File: src/rtl/dp_row_psum_collector_pkg.sv
// Shared types, lane geometry and the saturating lane adder for the row psum collector.
package dp_pkg;

  localparam int M          = 4;
  localparam int PSUM_BW    = 20;
  localparam int ACC_BW     = 24;
  localparam int DEPTH      = 4;
  localparam int CNT_W      = $clog2(DEPTH) + 1;
  localparam int PSUM_VEC_W = M * PSUM_BW;
  localparam int ACC_VEC_W  = M * ACC_BW;

  typedef enum logic {IDLE, ACCUM} collect_state_t;

  typedef struct packed {
    logic              sat;
    logic [ACC_BW-1:0] val;
  } sat_res_t;

  // One extra bit of headroom makes overflow visible as a mismatch of the two top bits.
  function automatic sat_res_t sat_add(input logic [ACC_BW-1:0] acc, input logic [PSUM_BW-1:0] psum);
    logic [ACC_BW:0] sum;
    sat_res_t        res;
    sum = {acc[ACC_BW-1], acc} + {{(ACC_BW + 1 - PSUM_BW){psum[PSUM_BW-1]}}, psum};
    if (sum[ACC_BW] != sum[ACC_BW-1]) begin
      res.sat = 1'b1;
      res.val = sum[ACC_BW] ? {1'b1, {(ACC_BW-1){1'b0}}} : {1'b0, {(ACC_BW-1){1'b1}}};
    end else begin
      res.sat = 1'b0;
      res.val = sum[ACC_BW-1:0];
    end
    return res;
  endfunction

endpackage

File: src/rtl/dp_row_psum_collector_fifo.sv
// Registered result-vector FIFO: power-of-two depth, wrapping pointers, head read combinationally.
module dp_psum_fifo #(
  parameter int WIDTH = 96,
  parameter int DEPTH = 4
) (
  input  logic                     clk_i,
  input  logic                     rst_ni,
  input  logic                     push_i,
  input  logic [WIDTH-1:0]         data_i,
  input  logic                     pop_i,
  output logic [WIDTH-1:0]         data_o,
  output logic                     valid_o,
  output logic [$clog2(DEPTH):0]   count_o
);

  localparam int PW = $clog2(DEPTH);
  localparam int CW = PW + 1;

  logic [WIDTH-1:0] mem_q [DEPTH];
  logic [PW-1:0]    wr_ptr_q, wr_ptr_d, rd_ptr_q, rd_ptr_d;
  logic [CW-1:0]    count_q, count_d;
  logic             push_ok_s, pop_ok_s;

  assign push_ok_s = push_i && (count_q != CW'(DEPTH));
  assign pop_ok_s  = pop_i && (count_q != {CW{1'b0}});
  assign data_o    = mem_q[rd_ptr_q];
  assign valid_o   = (count_q != {CW{1'b0}});
  assign count_o   = count_q;

  always_comb begin
    wr_ptr_d = push_ok_s ? wr_ptr_q + PW'(1) : wr_ptr_q;
    rd_ptr_d = pop_ok_s ? rd_ptr_q + PW'(1) : rd_ptr_q;
    case ({push_ok_s, pop_ok_s})
      2'b10:   count_d = count_q + CW'(1);
      2'b01:   count_d = count_q - CW'(1);
      default: count_d = count_q;
    endcase
  end

  always_ff @(posedge clk_i or negedge rst_ni) begin
    if (!rst_ni) begin
      for (int i = 0; i < DEPTH; i++) mem_q[i] <= {WIDTH{1'b0}};
      wr_ptr_q <= {PW{1'b0}};
      rd_ptr_q <= {PW{1'b0}};
      count_q  <= {CW{1'b0}};
    end else begin
      if (push_ok_s) mem_q[wr_ptr_q] <= data_i;
      wr_ptr_q <= wr_ptr_d;
      rd_ptr_q <= rd_ptr_d;
      count_q  <= count_d;
    end
  end

endmodule

File: src/rtl/dp_row_psum_collector.sv
// Accumulates M-lane psums over tile passes and queues finished vectors for the writer.
// Optional build macro DP_COLLECT_RELU_EN clamps negative lanes to zero at push time.
module dp_row_psum_collector
  import dp_pkg::*;
(
  input  logic                  clk,
  input  logic                  reset,
  input  logic                  in_valid,
  input  logic                  in_last,
  input  logic [PSUM_VEC_W-1:0] psum_in,
  output logic                  in_ready,
  output logic                  out_valid,
  output logic [ACC_VEC_W-1:0]  out_data,
  input  logic                  out_ready,
  output logic [CNT_W-1:0]      fifo_count,
  output logic                  sat_flag
);

  collect_state_t       state_q, state_d;
  logic [ACC_BW-1:0]    acc_q [M];
  logic [ACC_BW-1:0]    acc_d [M];
  logic                 sat_q, sat_d;
  sat_res_t             lane_res_s [M];
  logic                 accept_s, push_s, pop_s;
  logic [ACC_VEC_W-1:0] push_data_s;

  // Readiness depends only on registered occupancy, so out_ready never reaches in_ready.
  assign in_ready = (fifo_count < CNT_W'(DEPTH));
  assign accept_s = in_valid && in_ready;
  assign pop_s    = out_valid && out_ready;
  assign sat_flag = sat_q;

  always_comb begin
    for (int i = 0; i < M; i++) begin
      lane_res_s[i] = sat_add((state_q == ACCUM) ? acc_q[i] : {ACC_BW{1'b0}},
                              psum_in[i*PSUM_BW +: PSUM_BW]);
    end
  end

  always_comb begin
    state_d     = state_q;
    sat_d       = sat_q;
    push_s      = 1'b0;
    push_data_s = {ACC_VEC_W{1'b0}};
    for (int i = 0; i < M; i++) acc_d[i] = acc_q[i];
    case (state_q)
      IDLE, ACCUM: begin
        if (accept_s) begin
          state_d = in_last ? IDLE : ACCUM;
          push_s  = in_last;
          for (int i = 0; i < M; i++) begin
            sat_d = sat_d | lane_res_s[i].sat;
            if (in_last) begin
              acc_d[i] = {ACC_BW{1'b0}};
`ifdef DP_COLLECT_RELU_EN
              push_data_s[i*ACC_BW +: ACC_BW] = lane_res_s[i].val[ACC_BW-1] ?
                                                {ACC_BW{1'b0}} : lane_res_s[i].val;
`else
              push_data_s[i*ACC_BW +: ACC_BW] = lane_res_s[i].val;
`endif
            end else begin
              acc_d[i] = lane_res_s[i].val;
            end
          end
        end else begin
          state_d = state_q;
        end
      end
      default: state_d = IDLE;
    endcase
  end

  always_ff @(posedge clk or negedge reset) begin
    if (!reset) begin
      state_q <= IDLE;
      sat_q   <= 1'b0;
      for (int i = 0; i < M; i++) acc_q[i] <= {ACC_BW{1'b0}};
    end else begin
      state_q <= state_d;
      sat_q   <= sat_d;
      for (int i = 0; i < M; i++) acc_q[i] <= acc_d[i];
    end
  end

  dp_psum_fifo #(
    .WIDTH (ACC_VEC_W),
    .DEPTH (DEPTH)
  ) u_fifo (
    .clk_i   (clk),
    .rst_ni  (reset),
    .push_i  (push_s),
    .data_i  (push_data_s),
    .pop_i   (pop_s),
    .data_o  (out_data),
    .valid_o (out_valid),
    .count_o (fifo_count)
  );

endmodule

File: config.mk
export PLATFORM = asap7
export DESIGN_NAME = dp_row_psum_collector
export DESIGN_NICKNAME = d
export VERILOG_FILES = /design/src/rtl/dp_row_psum_collector_pkg.sv /design/src/rtl/dp_row_psum_collector_fifo.sv /design/src/rtl/dp_row_psum_collector.sv
export SDC_FILE = /design/constraint.sdc
export NUM_CORES = 1
export LEC_CHECK = 0
export CORE_ASPECT_RATIO = 0.7
export CORE_MARGIN = 3
export CORE_UTILIZATION = 50
export CORNER = TC
export DETAILED_ROUTE_END_ITERATION = 12
export DONT_BUFFER_PORTS = 1
export PLACE_DENSITY_LB_ADDON = 0.15
export SYNTH_ARGS = -nofsm -noshare
export SYNTH_HDL_FRONTEND = slang
export SYNTH_HIERARCHICAL = 1
export SYNTH_MINIMUM_KEEP_SIZE = 0
export SYNTH_SLANG_ARGS = --single-unit
File: constraint.sdc
# times in ps, capacitances in fF
create_clock -name clk -period 1655 [get_ports clk]
set_clock_uncertainty 15 [all_clocks]
set_input_delay 331 -clock clk [delete_from_list [all_inputs] [get_ports clk]]
set_output_delay 331 -clock clk [all_outputs]
set_load 0.5 [all_outputs]
==> results of run 1 <==
[power by group]
group / internal (mW) / leakage [nW] / switching (mW)
logic: 0.515 / 263 / 0.576
clock network: 0.129 / 16.3 / 0.126
registers: 0.498 / 75.4 / 0.140
total: 1.14 / 355 / 0.843
[per-layer routing]
metal,track usage,vias to the layer above,part of all wire
M1,-,12900,-
M2,0.246,20100,0.40
M3,0.180,2230,0.44
M4,0.0289,264,0.12
M5,0.0214,4,0.038
M6,0,2,0
M7,0,-,0
[state kept, by name (all words and copies together), names as in the netlist]
| signal | count |
|---|---|
| state_q | 1 |
| sat_flag | 1 |
| u_fifo/wr_ptr_q | 2 |
| u_fifo/count_o | 3 |
| acc_q | 96 |
| u_fifo/mem_q | 384 |
| u_fifo/rd_ptr_q | 2 |
[worst min-delay path by stage]
stage               slack, ps               endpoint                   from
finish                     41  acc_q[47]$_DFFE_PN0P_  acc_q[47]$_DFFE_PN0P_
global route               42  acc_q[95]$_DFFE_PN0P_  acc_q[95]$_DFFE_PN0P_
CTS                        41  acc_q[95]$_DFFE_PN0P_  acc_q[95]$_DFFE_PN0P_
detailed placement         41  acc_q[95]$_DFFE_PN0P_  acc_q[95]$_DFFE_PN0P_
global placement           41  acc_q[95]$_DFFE_PN0P_  acc_q[95]$_DFFE_PN0P_
floorplan                  39  acc_q[71]$_DFFE_PN0P_  acc_q[71]$_DFFE_PN0P_
[cell families after synthesis]
logic type | share of synthesized area
adders and majority gates | 0.0108
AOI/OAI and AO/OA | 0.296
other | 0.000174
DFF | 0.368
buffers and inverters | 0.0816
xor gates and xnor gates | 0.0522
and+or+nand+nor | 0.191
[final cells by class]
class	instances	area (um2)	area share
repair buffers	37	4.75	0.00910
well taps	243	7.09	0.0136
multi-input cells	2676	277	0.531
clock inverters	7	0.875	0.00167
inverters	352	15.5	0.0296
clock buffers	40	10.1	0.0194
flip-flops and latches	489	185	0.355
tie cells	489	21.4	0.0410
[worst max-delay path, cell delays in order (launching register included)]
cell                     delay [ps]
DFFASRHQNx1_ASAP7_75t_R          63
BUFx3_ASAP7_75t_R                75
INVx3_ASAP7_75t_R                86
BUFx3_ASAP7_75t_R                84
OA211x2_ASAP7_75t_R              76
AO21x1_ASAP7_75t_R               24
AO21x1_ASAP7_75t_R               21
AO211x2_ASAP7_75t_R              32
AOI21x1_ASAP7_75t_R              14
AO21x1_ASAP7_75t_R               20
NAND2x1_ASAP7_75t_R              14
FAx1_ASAP7_75t_R                167
NOR2x1_ASAP7_75t_R              130
OR4x1_ASAP7_75t_R                58
AND3x1_ASAP7_75t_R               19
OA211x2_ASAP7_75t_R              38
AND2x2_ASAP7_75t_R               25
AO21x1_ASAP7_75t_R               24
[cells in the final DEF, fill, tap and decap left out, types with 119 or more instances in the layout]
cell / netlist / routed
AND2x2_ASAP7_75t_R: 142 / 142
AO21x1_ASAP7_75t_R: 710 / 710
AOI21x1_ASAP7_75t_R: 120 / 120
DFFASRHQNx1_ASAP7_75t_R: 489 / 489
INVx1_ASAP7_75t_R: 351 / 349
NAND2x1_ASAP7_75t_R: 172 / 172
NOR2x1_ASAP7_75t_R: 525 / 525
OA211x2_ASAP7_75t_R: 165 / 165
TIEHIx1_ASAP7_75t_R: 2 / 489
XNOR2x2_ASAP7_75t_R: 119 / 119
[stage by stage]
step	hold slack (ps)	total power, mW
2_1_floorplan	39.1	1.62
3_3_place_gp	40.8	1.73
3_5_place_dp	41.4	1.74
4_1_cts	40.9	1.99
5_1_grt	42.4	2.07
6_report	40.7	1.99
==> report_table.html, run 1 <==
<table>
<tr><th>Metric</th><th>Value</th></tr>
<tr><th colspan="2">Run status</th></tr>
<tr><td>Status</td><td>finished with violations</td></tr>
<tr><td>Failing checks</td><td>slew limit</td></tr>
<tr><th colspan="2">Placed design</th></tr>
<tr><td>DP Worst Slack</td><td>580 ps</td></tr>
<tr><td>Placer congestion estimate</td><td>slightly below 0.6</td></tr>
<tr><td>Final HPWL DP</td><td>approximately 8000 um</td></tr>
<tr><td>Standard cell area after detailed placement</td><td>a little over 500 um2</td></tr>
<tr><td>Dpl cells</td><td>roughly 4300</td></tr>
<tr><td>Count of buffers inserted at the top-level ports</td><td>0</td></tr>
<tr><th colspan="2">Finish</th></tr>
<tr><td>Total Nets Final</td><td>4165</td></tr>
<tr><td>Count of filler cells inserted in the layout</td><td>~5400</td></tr>
<tr><td>Final instance count without filler cells</td><td>about 4300</td></tr>
<tr><td>Area Overhead vs Synth</td><td>3.68%</td></tr>
<tr><td>ANT cells</td><td>0</td></tr>
<tr><td>Layout cell share with drive strength beyond 1</td><td>0.202</td></tr>
<tr><td>Post-layout utilization of the core</td><td>0.526</td></tr>
<tr><td>Design area</td><td>522 um2</td></tr>
<tr><th colspan="2">Setup path</th></tr>
<tr><td>R2R Path Start</td><td>state_q$_DFFE_PN0P_</td></tr>
<tr><td>Category of the most critical setup path</td><td>reg2reg</td></tr>
<tr><td>Category of the worst setup path capture point</td><td>flop</td></tr>
<tr><td>Reg-to-reg slack, setup</td><td>around 630 ps</td></tr>
<tr><td>Worst flop-to-flop path endpoint</td><td>u_fifo/mem_q[140]$_DFFE_PN0P_</td></tr>
<tr><td>Critical path fanouts, max</td><td>50</td></tr>
<tr><td>Required time of the critical path</td><td>around 1700 ps</td></tr>
<tr><td>Destination of the critical timing path</td><td>u_fifo/mem_q[140]$_DFFE_PN0P_</td></tr>
<tr><td>Critical Path Source Type</td><td>flop</td></tr>
<tr><td>Depth of the most critical reg-to-reg path</td><td>17</td></tr>
<tr><td>Timing startpoint of the critical path</td><td>state_q$_DFFE_PN0P_</td></tr>
<tr><td>Arr. time, crit path</td><td>~1100 ps</td></tr>
<tr><th colspan="2">Synth</th></tr>
<tr><td>Summed instance area of the synthesized netlist</td><td>just over 500 um2</td></tr>
<tr><td>Prevailing post-synth register cell</td><td>DFFASRHQNx1_ASAP7_75t_R</td></tr>
<tr><td>Synth warnings</td><td>33</td></tr>
<tr><td>Sequential fraction of the synthesis area</td><td>0.368</td></tr>
<tr><td>Cell types with the highest counts after synthesis</td><td>AO21x1_ASAP7_75t_R, NOR2x1_ASAP7_75t_R, DFFASRHQNx1_ASAP7_75t_R</td></tr>
<tr><td>Distinct cells, synth</td><td>between 50 and 60</td></tr>
<tr><td>Fraction of synthesized cell area taken by the top area cell type</td><td>0.368</td></tr>
<tr><td>Most common cell in the synthesized netlist</td><td>AO21x1_ASAP7_75t_R</td></tr>
<tr><td>Gate Count Post-Synth</td><td>about 3800</td></tr>
<tr><td>Total of flip-flops plus latches after synthesis</td><td>around 500</td></tr>
<tr><td>Largest area contributor in the synthesized netlist</td><td>DFFASRHQNx1_ASAP7_75t_R</td></tr>
<tr><td>Biggest area contributors in the synthesized netlist</td><td>DFFASRHQNx1_ASAP7_75t_R, AO21x1_ASAP7_75t_R, NOR2x1_ASAP7_75t_R, OA211x2_ASAP7_75t_R, XNOR2x2_ASAP7_75t_R</td></tr>
<tr><td>Syn Area/Cell</td><td>between 0.1 and 0.15 um2</td></tr>
<tr><td>Synth async-reset ratio</td><td>1.00</td></tr>
<tr><th colspan="2">Clocking</th></tr>
<tr><td>Clock net sink count</td><td>489</td></tr>
<tr><td>CTS Hold Buffers Added</td><td>0</td></tr>
<tr><td>Post-CTS sizing</td><td>0</td></tr>
<tr><td>Clock Pin Slew Worst Setup and Hold Paths</td><td>roughly 18 ps</td></tr>
<tr><td>Post-CTS setup buffer count</td><td>0</td></tr>
<tr><td>Maximum clock path buffer count</td><td>3</td></tr>
<tr><td>Clock tree from TritonCTS</td><td>built</td></tr>
<tr><td>Clk root buf</td><td>BUFx8_ASAP7_75t_R</td></tr>
<tr><td>CTS buffer count</td><td>27</td></tr>
<tr><td>Insertion delay of the later-clocked pin in the worst-skew pair</td><td>between 100 and 150 ps</td></tr>
<tr><td>H-Tree Level Count</td><td>1</td></tr>
<tr><th colspan="2">Die</th></tr>
<tr><td>Die Ht</td><td>32.6 um</td></tr>
<tr><td># IOs</td><td>~190</td></tr>
<tr><td>Core Box Area</td><td>a little under 1000 um2</td></tr>
<tr><td>Number of placement rows</td><td>97</td></tr>
<tr><td>DIE AREA</td><td>roughly 1400 um2</td></tr>
<tr><td>Starting Density</td><td>0.507</td></tr>
<tr><td>Chip Width</td><td>43.9 um</td></tr>
<tr><th colspan="2">Hold path</th></tr>
<tr><td>Number of cells traversed by the worst hold path</td><td>1</td></tr>
<tr><td>Worst hold path class</td><td>reg2reg</td></tr>
<tr><th colspan="2">Routing</th></tr>
<tr><td>Initial DRC count</td><td>just under 1000</td></tr>
<tr><td>Average vias per placed instance</td><td>8.20</td></tr>
<tr><td>Wire length on M2</td><td>4860 um</td></tr>
<tr><td>DR WL M4</td><td>approximately 1400 um</td></tr>
<tr><td>Post-Route WL</td><td>~12000 um</td></tr>
<tr><td>M3 wire len</td><td>between 5000 and 6000 um</td></tr>
<tr><td>DRC violations left</td><td>0</td></tr>
<tr><td>WL/cell</td><td>2.80 um</td></tr>
<tr><td>DR vias</td><td>~36000</td></tr>
<tr><td>First-pass DRT Iterations</td><td>5</td></tr>
<tr><td>Count of antenna-violating nets left after detailed routing</td><td>0</td></tr>
<tr><th colspan="2">Timing</th></tr>
<tr><td>Maximum frequency from static timing analysis</td><td>~0.97 GHz</td></tr>
<tr><td>Setup-failing EPs final</td><td>0</td></tr>
<tr><td>Worst slew slack as a fraction of its limit</td><td>-0.00326</td></tr>
<tr><td>Max-slew violation count</td><td>12</td></tr>
<tr><td>Clock period minus final worst setup slack</td><td>1027 ps</td></tr>
<tr><td>Final Hold Viols</td><td>0</td></tr>
<tr><td>RSZ-0062 raised after global routing</td><td>no</td></tr>
<tr><td>Worst slew pin tran</td><td>~320 ps</td></tr>
<tr><td>Setup ws final</td><td>around 630 ps</td></tr>
<tr><td>Setup TNS</td><td>0 ps</td></tr>
<tr><td>Period Utilization, post-route</td><td>0.620</td></tr>
<tr><th colspan="2">GRT</th></tr>
<tr><td>Largest net degree at the start of global routing</td><td>200</td></tr>
<tr><td>Via count of the first global-routing pass</td><td>approximately 30000</td></tr>
<tr><td>Grt total ovfl</td><td>0</td></tr>
<tr><td>Global-route wire length before repair</td><td>around 18000 um</td></tr>
<tr><td>GRT Overall Usage</td><td>0.0971</td></tr>
<tr><th colspan="2">Power</th></tr>
<tr><td>Power density over the cells</td><td>3800 nW/um2</td></tr>
<tr><td>Static leakage</td><td>approximately 360 nW</td></tr>
<tr><td>Max rail drop VDD</td><td>0.00189 V</td></tr>
<tr><th colspan="2">Flow run</th></tr>
<tr><td>Max-capacitance violation count</td><td>0</td></tr>
</table>
Note: power is estimated with default switching activity, not from simulation.
==> run 2: changes to the inputs <==
clock period = 930 ps   (was 1655 ps; I/O delays follow)
==> run 2 against run 1 <==
The run still ends with slew limit unresolved. Via count is 0.40% higher. Cell count is 0.42% higher. Count of clock-buffer cells in the layout stayed put. Flip-flop and latch count stayed put. Fmax is 20% higher. Largest power group unchanged.
==> report_table.html, run 2 (synthesis results as in run 1) <==
<table>
<tr><th>Metric</th><th>Value</th></tr>
<tr><th colspan="2">Hold path</th></tr>
<tr><td>Hold Path End</td><td>acc_q[23]$_DFFE_PN0P_</td></tr>
<tr><td>Hold_sp</td><td>acc_q[23]$_DFFE_PN0P_</td></tr>
<tr><td>Worst hold path class</td><td>reg2reg</td></tr>
<tr><td>Number of cells traversed by the worst hold path</td><td>1 (unchanged)</td></tr>
<tr><th colspan="2">Timing</th></tr>
<tr><td>Setup TNS</td><td>0 ps (unchanged)</td></tr>
<tr><td>Setup-failing EPs final</td><td>0 (unchanged)</td></tr>
<tr><td>RSZ-0062 raised after global routing</td><td>no</td></tr>
<tr><td>Period Utilization, post-route</td><td>0.922 (+0.301)</td></tr>
<tr><td>Maximum frequency from static timing analysis</td><td>1.17 GHz (+20%)</td></tr>
<tr><td>Worst slew pin tran</td><td>337 ps (+16.1 ps)</td></tr>
<tr><td>Max-slew violation count</td><td>22 (+10)</td></tr>
<tr><td>Worst slew slack as a fraction of its limit</td><td>-0.0534 (-0.0502)</td></tr>
<tr><td>Final Hold Viols</td><td>0 (unchanged)</td></tr>
<tr><td>Clock period minus final worst setup slack</td><td>857 ps (-170 ps)</td></tr>
<tr><th colspan="2">Clocking</th></tr>
<tr><td>Maximum clock path buffer count</td><td>3 (unchanged)</td></tr>
<tr><td>Insertion delay of the later-clocked pin in the worst-skew pair</td><td>109 ps (+3 ps)</td></tr>
<tr><td>Post-CTS sizing</td><td>0 (unchanged)</td></tr>
<tr><td>Clock net sink count</td><td>489 (unchanged)</td></tr>
<tr><td>Clock tree from TritonCTS</td><td>built</td></tr>
<tr><td>CTS buffer count</td><td>28 (+3.7%)</td></tr>
<tr><td>Clock Pin Slew Worst Setup and Hold Paths</td><td>19 ps (about the same)</td></tr>
<tr><td>Clk root buf</td><td>BUFx8_ASAP7_75t_R</td></tr>
<tr><td>Post-CTS setup buffer count</td><td>0 (unchanged)</td></tr>
<tr><td>H-Tree Level Count</td><td>1 (unchanged)</td></tr>
<tr><td>CTS Hold Buffers Added</td><td>0 (unchanged)</td></tr>
<tr><th colspan="2">Routing</th></tr>
<tr><td>First-pass DRT Iterations</td><td>6 (+1)</td></tr>
<tr><td>WL/cell</td><td>2.81 um (+0.30%)</td></tr>
<tr><td>DRC violations left</td><td>0 (unchanged)</td></tr>
<tr><td>Average vias per placed instance</td><td>8.20 (about the same)</td></tr>
<tr><td>Wire length on M2</td><td>4940 um (+1.5%)</td></tr>
<tr><td>Count of antenna-violating nets left after detailed routing</td><td>0 (unchanged)</td></tr>
<tr><td>Initial DRC count</td><td>979 (-1.0%)</td></tr>
<tr><td>M3 wire len</td><td>5370 um (-0.19%)</td></tr>
<tr><td>Post-Route WL</td><td>12200 um (+0.72%)</td></tr>
<tr><td>DR WL M4</td><td>1410 um (-1.1%)</td></tr>
<tr><td>DR vias</td><td>35700 (+0.40%)</td></tr>
<tr><th colspan="2">Finish</th></tr>
<tr><td>Area Overhead vs Synth</td><td>4.49%</td></tr>
<tr><td>Sequential standard cell area</td><td>185 um2 (unchanged)</td></tr>
<tr><td>Count of filler cells inserted in the layout</td><td>5287 (-1.4%)</td></tr>
<tr><td>Top library cells by usage in the layout, fill and taps aside</td><td>AO21x1_ASAP7_75t_R, NOR2x1_ASAP7_75t_R, DFFASRHQNx1_ASAP7_75t_R, TIEHIx1_ASAP7_75t_R, INVx1_ASAP7_75t_R</td></tr>
<tr><td>Most common library cell in the layout ignoring fill and taps</td><td>AO21x1_ASAP7_75t_R</td></tr>
<tr><td>Area taken by multi-input logic gates</td><td>277 um2 (unchanged)</td></tr>
<tr><td>Layout cell share with drive strength beyond 1</td><td>0.206 (+0.00349)</td></tr>
<tr><td>Total Nets Final</td><td>4179 (+0.34%)</td></tr>
<tr><td>Number of flip-flops in the largest register</td><td>384 (unchanged)</td></tr>
<tr><td>Largest register by flop count</td><td>u_fifo/mem_q</td></tr>
<tr><td>ANT cells</td><td>0 (unchanged)</td></tr>
<tr><th colspan="2">Setup path</th></tr>
<tr><td>R2R Path Start</td><td>state_q$_DFFE_PN0P_</td></tr>
<tr><td>Reg-to-reg slack, setup</td><td>73 ps (-555 ps)</td></tr>
<tr><td>Category of the worst setup path capture point</td><td>flop</td></tr>
<tr><td>Worst flop-to-flop path endpoint</td><td>u_fifo/mem_q[236]$_DFFE_PN0P_</td></tr>
<tr><td>Critical path fanouts, max</td><td>79 (+58%)</td></tr>
<tr><td>Depth of the most critical reg-to-reg path</td><td>16 (-1)</td></tr>
<tr><td>Category of the most critical setup path</td><td>reg2reg</td></tr>
<tr><td>Arr. time, crit path</td><td>921 ps (-180 ps)</td></tr>
<tr><td>Critical Path Source Type</td><td>flop</td></tr>
<tr><td>Required time of the critical path</td><td>994 ps (-735 ps)</td></tr>
<tr><th colspan="2">GRT</th></tr>
<tr><td>Global-route wire length before repair</td><td>18100 um (+0.97%)</td></tr>
<tr><td>Largest net degree at the start of global routing</td><td>176 (-12%)</td></tr>
<tr><td>GRT Overall Usage</td><td>0.0978 (+0.000679)</td></tr>
<tr><td>Grt total ovfl</td><td>0 (unchanged)</td></tr>
<tr><td>GR M3 Demand/Resource</td><td>0.178 (-0.00259)</td></tr>
<tr><td>M2 track demand over resource in global routing</td><td>0.252 (+0.00663)</td></tr>
<tr><td>Routing layer with the top usage in global route</td><td>M2</td></tr>
<tr><td>Via count of the first global-routing pass</td><td>30300 (+0.56%)</td></tr>
<tr><td>Global-route M4 utilization</td><td>0.0272 (-0.00171)</td></tr>
<tr><th colspan="2">Die</th></tr>
<tr><td>Number of placement rows</td><td>97 (unchanged)</td></tr>
<tr><td>Chip Width</td><td>43.9 um (unchanged)</td></tr>
<tr><td>Core Box Area</td><td>993 um2 (unchanged)</td></tr>
<tr><td>Die Ht</td><td>32.6 um (unchanged)</td></tr>
<tr><td># IOs</td><td>187 (unchanged)</td></tr>
<tr><td>Starting Density</td><td>0.507 (unchanged)</td></tr>
<tr><td>DIE AREA</td><td>1430 um2 (unchanged)</td></tr>
<tr><th colspan="2">Run status</th></tr>
<tr><td>Status</td><td>finished with violations</td></tr>
<tr><td>Failing checks</td><td>slew limit</td></tr>
<tr><th colspan="2">Placed design</th></tr>
<tr><td>Final HPWL DP</td><td>8130 um (+1.3%)</td></tr>
<tr><td>Placer congestion estimate</td><td>0.576 (-0.43%)</td></tr>
<tr><td>Count of buffers inserted at the top-level ports</td><td>0 (unchanged)</td></tr>
<tr><th colspan="2">Power</th></tr>
<tr><td>Power density over the cells</td><td>6810 nW/um2 (+79%)</td></tr>
<tr><td>Max rail drop VDD</td><td>0.00330 V (+75%)</td></tr>
<tr><td>Static leakage</td><td>361 nW (+1.5%)</td></tr>
<tr><td>Power after layout</td><td>3.58 mW (+81%)</td></tr>
<tr><th colspan="2">Flow run</th></tr>
<tr><td>Max-capacitance violation count</td><td>0 (unchanged)</td></tr>
</table>
==> run 2: per-stage QoR <==
stage	cell area [um2]	hold slack (ps)	instances	worst slack [ps]	util
3_3_place_gp	513	40.7	4298	58.4	0.517
2_1_floorplan	525	39.1	4305	147	-
5_1_grt	526	42.4	4351	39.5	0.530
6_report	526	40.9	4351	73.0	0.530
3_5_place_dp	513	41.6	4298	44.1	0.517
4_1_cts	526	41.0	4350	83.0	0.530
==> run 2: area by class of cell <==
| cell class | instances | area share |
|---|---|---|
| clock inverter | 12 | 0.00451 |
| tap | 243 | 0.0135 |
| timing repair buffer | 50 | 0.0129 |
| tie | 489 | 0.0406 |
| multi-input combinational | 2676 | 0.527 |
| clock buffer | 40 | 0.0204 |
| sequential | 489 | 0.352 |
| inverter | 352 | 0.0294 |
==> run 2: worst max path at each step <==
stage	startpoint	end	slack [ps]	depth (start not counted)
after CTS	state_q$_DFFE_PN0P_	u_fifo/mem_q[236]$_DFFE_PN0P_	83	14
after floorplan	psum_in[46]	u_fifo/mem_q[260]$_DFFE_PN0P_	147	17
after global placement	psum_in[23]	u_fifo/mem_q[44]$_DFFE_PN0P_	58	15
after detailed placement	psum_in[23]	u_fifo/mem_q[44]$_DFFE_PN0P_	44	15
final	state_q$_DFFE_PN0P_	u_fifo/mem_q[236]$_DFFE_PN0P_	73	16
after global routing	state_q$_DFFE_PN0P_	u_fifo/mem_q[236]$_DFFE_PN0P_	39	16
==> run 2: critical path, stage by stage, from the launching register on <==
cell                     delay [ps]
DFFASRHQNx1_ASAP7_75t_R          68
BUFx10_ASAP7_75t_R               40
OR2x2_ASAP7_75t_R                47
XNOR2x2_ASAP7_75t_R              37
AO32x1_ASAP7_75t_R               35
AND3x1_ASAP7_75t_R               20
OA211x2_ASAP7_75t_R              34
AO211x2_ASAP7_75t_R              31
AOI21x1_ASAP7_75t_R              14
AO21x1_ASAP7_75t_R               20
NAND2x1_ASAP7_75t_R              14
FAx1_ASAP7_75t_R                182
NAND2x1_ASAP7_75t_R             117
AND3x1_ASAP7_75t_R               44
OA211x2_ASAP7_75t_R              28
AND2x2_ASAP7_75t_R               26
AO21x1_ASAP7_75t_R               20
==> run 2: report_power, final <==
group,leakage (nW),switching (mW),internal (mW)
registers,75.4,0.256,0.887
logic,267,1.02,0.927
clock network,18.3,0.239,0.250
==> run 2: layer usage <==
| layer | share of wire | vias up |
|---|---|---|
| M1 | - | 12900 |
| M2 | 0.40 | 20200 |
| M3 | 0.44 | 2249 |
| M4 | 0.12 | 239 |
| M5 | 0.041 | 4 |
| M6 | 0 | 0 |
| M7 | 0 | - |
